## src/rtl/fifo_rd_pkg.sv

```systemverilog
// fifo_rd_pkg: shared constants and types for the FIFO read-side controller.
//   FIFO_WIDTH    - default data word width, matches the FIFO instance
//   FIFO_RD_BURST - default words per burst for m_last generation
//   rd_occ_t      - occupancy of the 2-entry elastic buffer (value == word count)
package fifo_rd_pkg;

    localparam int FIFO_WIDTH    = 16;
    localparam int FIFO_RD_BURST = 8;

    typedef enum logic [1:0] {
        EMPTY = 2'd0,
        ONE   = 2'd1,
        FULL2 = 2'd2
    } rd_occ_t;

endpackage

```

## src/rtl/skid_buf2.sv

```systemverilog
// skid_buf2: 2-entry elastic buffer that absorbs the FIFO's one-cycle read
// latency. Entry "head" always holds the oldest word.
// Ports:
//   clk, rst    - clock, asynchronous active-high reset
//   push        - write push_data this cycle
//   push_data   - word to write
//   pop         - head word consumed this cycle
//   head_data   - oldest buffered word
//   occ         - occupancy (EMPTY / ONE / FULL2)
module skid_buf2
    import fifo_rd_pkg::*;
#(
    parameter int width = FIFO_WIDTH
) (
    input  logic             clk,
    input  logic             rst,
    input  logic             push,
    input  logic [width-1:0] push_data,
    input  logic             pop,
    output logic [width-1:0] head_data,
    output rd_occ_t          occ
);

    rd_occ_t          occ_q, occ_d;
    logic [width-1:0] head_q, head_d;
    logic [width-1:0] tail_q, tail_d;

    always_comb begin
        occ_d  = occ_q;
        head_d = head_q;
        tail_d = tail_q;
        case (occ_q)
            EMPTY: begin
                // A pop while empty is never qualified by the stream, so it is ignored.
                if (push) begin
                    head_d = push_data;
                    occ_d  = ONE;
                end
            end
            ONE: begin
                case ({push, pop})
                    2'b10: begin
                        tail_d = push_data;
                        occ_d  = FULL2;
                    end
                    2'b01: occ_d = EMPTY;
                    // Head leaves and the incoming word replaces it directly.
                    2'b11: head_d = push_data;
                    default: ;
                endcase
            end
            FULL2: begin
                // The read-issue logic never pushes here without a pop.
                if (pop) begin
                    head_d = tail_q;
                    if (push) tail_d = push_data;
                    else      occ_d  = ONE;
                end
            end
            default: occ_d = EMPTY;
        endcase
    end

    always_ff @(posedge clk or posedge rst) begin
        if (rst) begin
            occ_q  <= EMPTY;
            head_q <= '0;
            tail_q <= '0;
        end else begin
            occ_q  <= occ_d;
            head_q <= head_d;
            tail_q <= tail_d;
        end
    end

    assign head_data = head_q;
    assign occ       = occ_q;

endmodule

```

## src/rtl/fifo_reader.sv

```systemverilog
// fifo_reader: read-side controller for the synchronous FIFO. Drains words via
// fifo_re / fifo_empty / fifo_data and presents them on a valid/ready stream,
// sustaining one word per cycle under continuous m_ready.
// Ports:
//   clk, rst    - clock, asynchronous active-high reset (shared with the FIFO)
//   fifo_empty  - FIFO empty flag
//   fifo_data   - FIFO data_out, valid the cycle after fifo_re
//   fifo_re     - FIFO read strobe
//   m_data      - stream data
//   m_valid     - stream word valid
//   m_ready     - consumer ready
//   m_last      - last word of a burst (only when FIFO_RD_LAST_EN is defined)
// Build option: define FIFO_RD_LAST_EN to add m_last and the burst counter;
// otherwise the burst parameter has no effect.
module fifo_reader
    import fifo_rd_pkg::*;
#(
    parameter int width = FIFO_WIDTH,
    parameter int burst = FIFO_RD_BURST
) (
    input  logic             clk,
    input  logic             rst,
    input  logic             fifo_empty,
    input  logic [width-1:0] fifo_data,
    output logic             fifo_re,
    output logic [width-1:0] m_data,
    output logic             m_valid,
    input  logic             m_ready
`ifdef FIFO_RD_LAST_EN
    ,
    output logic             m_last
`endif
);

    rd_occ_t    occ;
    logic       pend_q, pend_d;
    logic       pop;
    logic [2:0] fill_next;

    skid_buf2 #(
        .width(width)
    ) u_buf (
        .clk      (clk),
        .rst      (rst),
        .push     (pend_q),
        .push_data(fifo_data),
        .pop      (pop),
        .head_data(m_data),
        .occ      (occ)
    );

    assign m_valid = (occ != EMPTY);
    assign pop     = m_valid && m_ready;

    always_comb begin
        // Words already buffered plus the one in flight, after this cycle's pop.
        fill_next = {1'b0, occ} + 3'(pend_q) - 3'(pop);
        // Gated by rst so the strobe stays low while both sides are held in reset.
        fifo_re   = !rst && !fifo_empty && (fill_next < 3'd2);
        pend_d    = fifo_re;
    end

    always_ff @(posedge clk or posedge rst) begin
        if (rst) pend_q <= 1'b0;
        else     pend_q <= pend_d;
    end

`ifdef FIFO_RD_LAST_EN
    localparam int BCNT_W = (burst > 1) ? $clog2(burst) : 1;
    localparam logic [BCNT_W-1:0] BCNT_MAX = BCNT_W'(burst - 1);

    logic [BCNT_W-1:0] bcnt_q, bcnt_d;

    always_comb begin
        bcnt_d = bcnt_q;
        if (pop) bcnt_d = (bcnt_q == BCNT_MAX) ? '0 : bcnt_q + BCNT_W'(1);
    end

    always_ff @(posedge clk or posedge rst) begin
        if (rst) bcnt_q <= '0;
        else     bcnt_q <= bcnt_d;
    end

    assign m_last = m_valid && (bcnt_q == BCNT_MAX);
`else
    logic unused_burst;
    assign unused_burst = (burst != 0);
`endif

endmodule
```

## config.mk

```make
export PLATFORM = asap7
export DESIGN_NAME = fifo_reader
export DESIGN_NICKNAME = d
export VERILOG_FILES = /design/src/rtl/fifo_rd_pkg.sv /design/src/rtl/skid_buf2.sv /design/src/rtl/fifo_reader.sv
export SDC_FILE = /design/constraint.sdc
export NUM_CORES = 1
export LEC_CHECK = 0
export ABC_AREA = 1
export BUFFER_PORTS_ARGS = -buffer_cell BUFx2_ASAP7_75t_R
export CAP_MARGIN = 15
export CORE_MARGIN = 1.5
export CORE_UTILIZATION = 40
export CORNER = BC
export CTS_CLUSTER_DIAMETER = 50
export CTS_CLUSTER_SIZE = 25
export DETAILED_ROUTE_END_ITERATION = 8
export MAX_ROUTING_LAYER = M5
export PLACE_DENSITY = 0.59
export SLEW_MARGIN = 5
export SYNTH_ARGS = -nofsm -noshare
export SYNTH_HDL_FRONTEND = slang
export SYNTH_SLANG_ARGS = --single-unit
```

## constraint.sdc

```tcl
# times in ps, capacitances in fF
create_clock -name clk -period 240 [get_ports clk]
set_input_delay 24 -clock clk [delete_from_list [all_inputs] [get_ports clk]]
set_output_delay 24 -clock clk [all_outputs]
set_load 1 [all_outputs]
```

==> results of run 1 <==
==> kinds of logic (layout without fill, tap and decap cells) <==
logic type             count (synthesis)  after routing
DFF                                   35             35
other                                  1             35
and+or+nand+nor                       82             82
buffers and inverters                 53            105
AOI/OAI and AO/OA                     71             71
==> routing by layer <==
metal | track usage | wire [um] | vias up
M1 | - | - | 897
M2 | 0.126 | 258 | 1229
M3 | 0.102 | 297 | 92
M4 | 0.0204 | 45 | 28
M5 | 0.0191 | 32 | 0
M6 | - | 0 | 0
M7 | - | 0 | -
==> power by group through the flow <==
| stage | Sequential (mW) | Clock (mW) | Combinational (mW) |
|---|---|---|---|
| after floorplan | 0.422 | 0 | 0.511 |
| after global placement | 0.439 | 0 | 0.577 |
| after detailed placement | 0.439 | 0 | 0.580 |
| after CTS | 0.433 | 0.151 | 0.587 |
| after global routing | 0.440 | 0.157 | 0.612 |
| final | 0.432 | 0.147 | 0.580 |
==> sequential cells by signal, summed over array words and instances (netlist names) <==
signal and flops:
u_buf.head_data 16, u_buf.tail_q 16, u_buf.occ 2, pend_q 1
==> synthesized netlist by cell type, types with 2 or more instances <==
cell / number
AO21x1: 2
BUFx12f: 2
NAND3x1: 17
NOR2x2: 3
BUFx2: 4
NAND2x2: 24
BUFx3: 3
INVx1: 37
NOR2x1: 5
OAI21x1: 65
BUFx6f: 5
AOI21x1: 2
NAND2x1: 32
DFFASRHQNx1: 35
==> per-stage QoR <==
stage	cell area [um2]	worst slack [ps]	instances	hold slack, ps	power (mW)
after global placement	40.2	20.2	373	38.6	1.02
after detailed placement	40.2	18.0	373	38.6	1.02
after global routing	42.1	4.89	396	0.00731	1.21
after floorplan	36.7	63.8	276	22.9	0.933
after CTS	42.1	15.2	396	1.28	1.17
final	42.1	12.5	396	2.27	1.16
==> worst max path at each step <==
stage	start	end	slack [ps]	cells after the start
final	u_buf.occ[0]	u_buf.tail_q[13]	13	5
after floorplan	pend_q	u_buf.head_data[0]	64	6
after global placement	u_buf.occ[0]	u_buf.tail_q[3]	20	5
after global routing	u_buf.occ[0]	u_buf.tail_q[12]	5	5
after CTS	u_buf.occ[0]	u_buf.tail_q[8]	15	5
after detailed placement	u_buf.occ[0]	u_buf.tail_q[8]	18	5
==> repair_timing <==
action / in CTS / in global routing
setup buffers: 0 / 0
endpoints found under the hold margin: 16 / 0
hold buffers: 16 / 0
==> placed cells by master, fill, tap and decap left out, types with 2 or more instances in the layout <==
cell / n
NAND2x1: 32
TIEHIx1: 35
NOR2x1: 5
AO21x1: 2
NOR2x2: 3
NAND3x1: 17
AOI21x1: 2
BUFx2: 58
OAI21x1: 65
INVx1: 37
BUFx3: 5
NAND2x2: 24
DFFASRHQNx1: 35
==> critical path, stage by stage, from the launching register on <==
cell and delay [ps]:
DFFASRHQNx1 74, INVx5 32, NOR2x1 28, NAND2x2 49
NAND3x1 13, NAND2x1 10
==> layout make-up <==
class                   instances  area share
multi-input cells             153       0.435
flip-flops and latches         35       0.315
repair buffers                 59       0.106
well taps                      68      0.0471
inverters                      39      0.0426
tie cells                      35      0.0364
clock buffers                   7      0.0184
==> impl_metrics.ini, run 1 <==
[status]
status = complete, no violations

[hold_path]
hold_path_startpoint = fifo_empty
hold_depth = 3
worst_hold_path.endpoint = pend_q
hold_path.class = input pin to register

[global_routing]
grt_pass1_wl_mm = 1.06
first_global_vias = 2130
grt_max_degree = 36
gr-total-overflow = 0
grt_usage = 0.0707

[pwr]
seqPwrFrac = 0.373
pwr-share-comb = 0.500
ir_drop_mv = 5.65
power.internal_mw = 0.662
powerDensity_nw_per_um2 = 27500
p_sw_mw = 0.497
p_sw_frac = 0.429
clkPwrFrac = 0.127
leakage_nw = 20.3

[floorplanning]
die_h_um = 12.4
ios = 38
dieArea_um2 = 153
coreArea_um2 = 85.8
num_rows = 34
start_util = 0.411
die_x_um = 12.4

[worst_setup_path]
startpoint_type = register
critPathKind = register to register
worstSetupEndpointType = register
crit_required_ps = 265
reg2reg_to = u_buf.tail_q[13]
ff2ff_setup_slack_ps = 13
worst_ep_arrival_time_ps = 252
worstPathMaxFanout = 18
worstRegToRegCells = 5
timing.rr.start = u_buf.occ[0]

[sta]
fmax_ghz = 4.40
period_share = 0.948
fin_crit_ps = 227
maxSlewViolCount = 0
rsz0062_at_grt = false
worst_pin_slew_ps = 91.0
setup_violations = 0
slew_headroom = 0.716
hold_viol = 0
fin_tns_setup_ps = 0
clock_skew_ps = 3.42

[job]
drv_cap = 0

[yosys]
ys_types = 20
syn_inst = 242
synthArstFlopShare = 1.00
synth-seq-cells = 35
syn_avg_cell_area_um2 = 0.146
synth-compound-area-share = 0.236
yosysWarnings = 1
synth_seq_area_share = 0.377
synth_top_area_frac = 0.377
yosys.area_share.simple = 0.284
synth_xor_area_frac = 0
yosysTopAreaCell = DFFASRHQNx1
synth_fa_ha_area_frac = 0
ys.flop_type = DFFASRHQNx1
yosys-top-cells-area = DFFASRHQNx1 38%, OAI21x1 22%, NAND2x2 9.9%
netlist_area_um2 = 35.2
synth_comb_area_leader = simple AND/OR/NAND/NOR gates

[cells_and_area]
nets = 348
regArea_um2 = 13.3
syn2layout_area_growth_pct = 19.5
n_antenna_cell = 0
fillers = 465
fin_util = 0.491
multiInputGateArea_um2 = 18.3
drive_above_1_share = 0.293

[cts]
tritoncts = done
cts_made_buffers = 5
path_clk_slew_ps = 23
cts_resized = 0
cts_buffer_depth = 2
clk_latency_ps = 38
cts_root_buf = BUFx2
h-tree-depth = 2
clock-sinks = 35

[drt]
wirelength_um = 634
dr.pass1.iters = 2
ant_nets = 0
vias = 2246
avgRoutedWirePerCell_um = 1.60
viasPerCell = 5.67
drc = 0
initialDrtViolationCount = 51

[placement]
hpwl_um = 465
port_buffers = 37
routabilityCongestion = 0.555
Note: power is estimated with default switching activity, not from simulation.
==> run 2: changes to the inputs <==
--- a/config.mk
+++ b/config.mk
@@ -8,6 +8,7 @@
 export ABC_AREA = 1
 export BUFFER_PORTS_ARGS = -buffer_cell BUFx2_ASAP7_75t_R
 export CAP_MARGIN = 15
+export CORE_ASPECT_RATIO = 1.5
 export CORE_MARGIN = 1.5
 export CORE_UTILIZATION = 40
 export CORNER = BC
==> run 2 against run 1 <==
Via count grew 2.6%. Combinational power is 2% higher. Critical endpoint is now fifo_re. Critical path depth shrank 1. Flip-flop and latch count unchanged. Highest routed layer unchanged.
==> impl_metrics.ini, run 2 (synthesized netlist as in run 1, its figures left out) <==
[worst_setup_path]
startpoint_type = register
critPathKind = register to primary output
worstSetupEndpointType = primary output
cp-startpoint = u_buf.occ[1]
worst_ep_arrival_time_ps = 201
timing.rr.start = u_buf.occ[0]
worstPathMaxFanout = 18
crit_required_ps = 216

[pwr]
leakage_nw = 20.4
ir_drop_mv = 7.50
p_total_mw = 1.19
powerDensity_nw_per_um2 = 27900

[drt]
avgRoutedWirePerCell_um = 1.64
dr.pass1.iters = 4
wl_m3_um = 367
wl_m2_um = 247
initialDrtViolationCount = 17
wirelength_um = 679
drc = 0
viasPerCell = 5.58
ant_nets = 0
vias = 2304
wl_m4_um = 35

[placement]
dp_slack_ps = 45.1
routabilityCongestion = 0.537
port_buffers = 37
dp_cells = 390
hpwl_um = 480

[cells_and_area]
stdcell_count = 413
regArea_um2 = 13.3
fillers = 500
syn2layout_area_growth_pct = 21.4
final_common_cell = OAI21x1
multiInputGateArea_um2 = 18.3
drive_above_1_share = 0.295
layout_common_cells = 65 x OAI21x1, 53 x BUFx2, 37 x INVx1
nets = 349
n_antenna_cell = 0

[hold_path]
hold_path.class = input pin to register
hold_path_startpoint = fifo_empty

[floorplanning]
dieArea_um2 = 154
ios = 38
num_rows = 42
start_util = 0.408
coreArea_um2 = 86.3
die_x_um = 10.7
die_h_um = 14.5

[global_routing]
gr-total-overflow = 0
first_global_vias = 2276
grt_pass1_wl_mm = 1.12
grt_max_degree = 36
grt_usage = 0.0752

[sta]
rsz0062_at_grt = false
hold_viol = 0
fin_tns_setup_ps = 0
setup_ws_ps = 15.2
fin_crit_ps = 225
clock_skew_ps = 2.49
slew_headroom = 0.715
hold_slack_ps = 0.509
maxSlewViolCount = 0
period_share = 0.937
setup_violations = 0
worst_pin_slew_ps = 91.1
fmax_ghz = 4.45

[status]
status = complete, no violations

[cts]
path_clk_slew_ps = 16
h-tree-depth = 2
clock-sinks = 35
clk_latency_ps = 41
cts_root_buf = BUFx4
tritoncts = done
cts_buffer_depth = 2
cts_made_buffers = 5

[job]
drv_cap = 0
## run 2: report_power, final
part           total (mW)  switching (mW)  internal [mW]
Clock               0.172          0.0755         0.0965
Sequential          0.428          0.0647          0.363
Combinational       0.591           0.363          0.228
Total                1.19           0.503          0.687
## run 2: repair_timing
item | 4_1_cts | 5_1_grt
setup buffers | 0 | 0
resized for setup | 0 | 0
endpoints found under the setup margin | 0 | 0
hold buffers | 16 | 0
endpoints found under the hold margin | 16 | 0
## run 2: layer usage
layer,track usage,vias to the layer above,part of all wire
M2,0.120,1302,0.36
M6,-,0,0
M3,0.123,78,0.54
M7,-,-,0
M4,0.0156,25,0.052
M1,-,899,-
M5,0.0211,0,0.040
## run 2: path summary, 6_finish.rpt
path,to,slack (ps),depth (start not counted)
setup / recovery,fifo_re,15,4
hold / removal,pend_q,0.5,3
setup reg to reg,u_buf.tail_q[10],42,5
hold reg to reg,u_buf.head_data[7],46,3
max in group asynchronous,u_buf.tail_q[10],209,3
min in group asynchronous,u_buf.occ[0],9,3
## run 2: area by class of cell
class / count / area share
multi-input combinational: 153 / 0.428
timing repair buffer: 60 / 0.105
clock buffer: 7 / 0.0215
tap: 84 / 0.0573
inverter: 39 / 0.0420
tie: 35 / 0.0358
sequential: 35 / 0.310
## run 2: worst max-delay path, cell delays in order (launching register included)
cell	delay, ps
DFFASRHQNx1	64
BUFx3	41
AO21x1	22
AND2x2	15
BUFx2	14
## run 2: stage by stage
stage / utilization / instance area (um2)
2_1_floorplan: - / 36.7
3_3_place_gp: 0.471 / 40.6
3_5_place_dp: 0.471 / 40.6
4_1_cts: 0.495 / 42.7
5_1_grt: 0.495 / 42.7
6_report: 0.495 / 42.7
==> run 3: changes to the inputs <==
==> constraint.sdc (replaced) <==
# times in ps, capacitances in fF
create_clock -name clk -period 240 [get_ports clk]
set_input_delay 12 -clock clk [delete_from_list [all_inputs] [get_ports clk]]
set_output_delay 12 -clock clk [all_outputs]
set_load 1 [all_outputs]
==> run 3 against run 2 <==
Combinational power grew 1%. Register-to-register slack lost 4 ps. Design area grew 3.4%. Sequential power is essentially flat. Clock power shrank 3%. Routed wire length grew 0.59%. Clock skew shrank 0.24 ps. Maximum frequency grew 4.7%. Die area is the same. Non-clock buffer count grew 20. Sequential share of layout area shrank 1.0 points. Highest routed layer unchanged. Power grew 0.22%.
==> impl_metrics.ini, run 3 (synthesized netlist as in run 1, its figures left out) <==
[worst_setup_path]
worst_ep_arrival_time_ps = 203
startpoint_type = register
critPathKind = register to primary output
cp-startpoint = u_buf.occ[1]
worstSetupEndpointType = primary output
crit_required_ps = 228
worstPathMaxFanout = 18
timing.rr.start = u_buf.occ[0]

[sta]
hold_slack_ps = 2.78
hold_viol = 0
setup_violations = 0
slew_headroom = 0.650
maxSlewViolCount = 0
fmax_ghz = 4.66
rsz0062_at_grt = false
worst_pin_slew_ps = 112
fin_crit_ps = 215
period_share = 0.894
clock_skew_ps = 2.25
fin_tns_setup_ps = 0

[drt]
wirelength_um = 683
avgRoutedWirePerCell_um = 1.57
viasPerCell = 5.52
drc = 0
ant_nets = 0
initialDrtViolationCount = 32
dr.pass1.iters = 2
vias = 2396

[placement]
hpwl_um = 491
dp_cells = 390
routabilityCongestion = 0.540
port_buffers = 37

[cells_and_area]
n_antenna_cell = 0
layout_common_cells = 74 x BUFx2, 65 x OAI21x1, 37 x INVx1
fin_util = 0.512
regArea_um2 = 13.3
fillers = 511
multiInputGateArea_um2 = 18.3
nets = 369
drive_above_1_share = 0.337
syn2layout_area_growth_pct = 25.5
final_common_cell = BUFx2
stdcell_count = 434

[cts]
tritoncts = done
clk_latency_ps = 41
cts_made_buffers = 5
cts_buffer_depth = 2
path_clk_slew_ps = 16
cts_resized = 0
clock-sinks = 35
cts_setup_buffers = 0
h-tree-depth = 2
cts_root_buf = BUFx4

[floorplanning]
dieArea_um2 = 154
ios = 38
start_util = 0.408
num_rows = 42
coreArea_um2 = 86.3
die_h_um = 14.5
die_x_um = 10.7

[global_routing]
gr-total-overflow = 0
first_global_vias = 2451
grt_pass1_wl_mm = 1.15
grt_usage = 0.0763
grt_max_degree = 20

[hold_path]
hold_path_startpoint = fifo_data[8]
hold_path.class = input pin to register

[pwr]
powerDensity_nw_per_um2 = 27000
ir_drop_mv = 7.18
p_total_mw = 1.19
leakage_nw = 21.3

[status]
status = complete, no violations

[job]
drv_cap = 0
-- run 3: where the power goes --
group	leakage [nW]	internal, mW	switching, mW
clock	0.728	0.0924	0.0741
combinational	16.5	0.233	0.365
sequential	3.97	0.363	0.0650
-- run 3: final cells by class --
type / count / area share
multi-input combinational: 153 / 0.414
tie: 35 / 0.0346
timing repair buffer: 80 / 0.134
sequential: 35 / 0.300
clock buffer: 8 / 0.0211
inverter: 39 / 0.0406
tap: 84 / 0.0554
-- run 3: per-layer routing --
layer | GRT usage | wire [um]
M7 | - | 0
M6 | - | 0
M5 | 0.0221 | 29
M4 | 0.0162 | 32
M3 | 0.125 | 368
M2 | 0.121 | 253
-- run 3: timing repair --
action | CTS | global route
hold endpoints to repair | 49 | 0
endpoints found under the setup margin | 0 | 0
hold buffers | 36 | 0
-- run 3: worst max-delay path, cell delays in order (launching register included) --
cell and delay [ps]:
DFFASRHQNx1 64, BUFx3 43, AO21x1 22, AND2x2 15, BUFx2 14
-- run 3: final timing paths --
| kind | endpoint | slack (ps) | depth (start not counted) |
|---|---|---|---|
| setup / recovery | fifo_re | 25 | 4 |
| hold / removal | u_buf.head_data[8] | 3 | 6 |
| setup reg to reg | u_buf.tail_q[5] | 38 | 5 |
| hold reg to reg | u_buf.head_data[4] | 46 | 3 |
| max in group asynchronous | u_buf.head_data[14] | 161 | 4 |
| min in group asynchronous | u_buf.occ[0] | 8 | 3 |
-- run 3: through the flow --
step,area (um2),setup WS (ps)
after global routing,44.2,18.8
after floorplan,36.7,63.8
after global placement,40.6,47.0
final,44.2,25.4
after detailed placement,40.6,46.3
after CTS,44.2,24.5
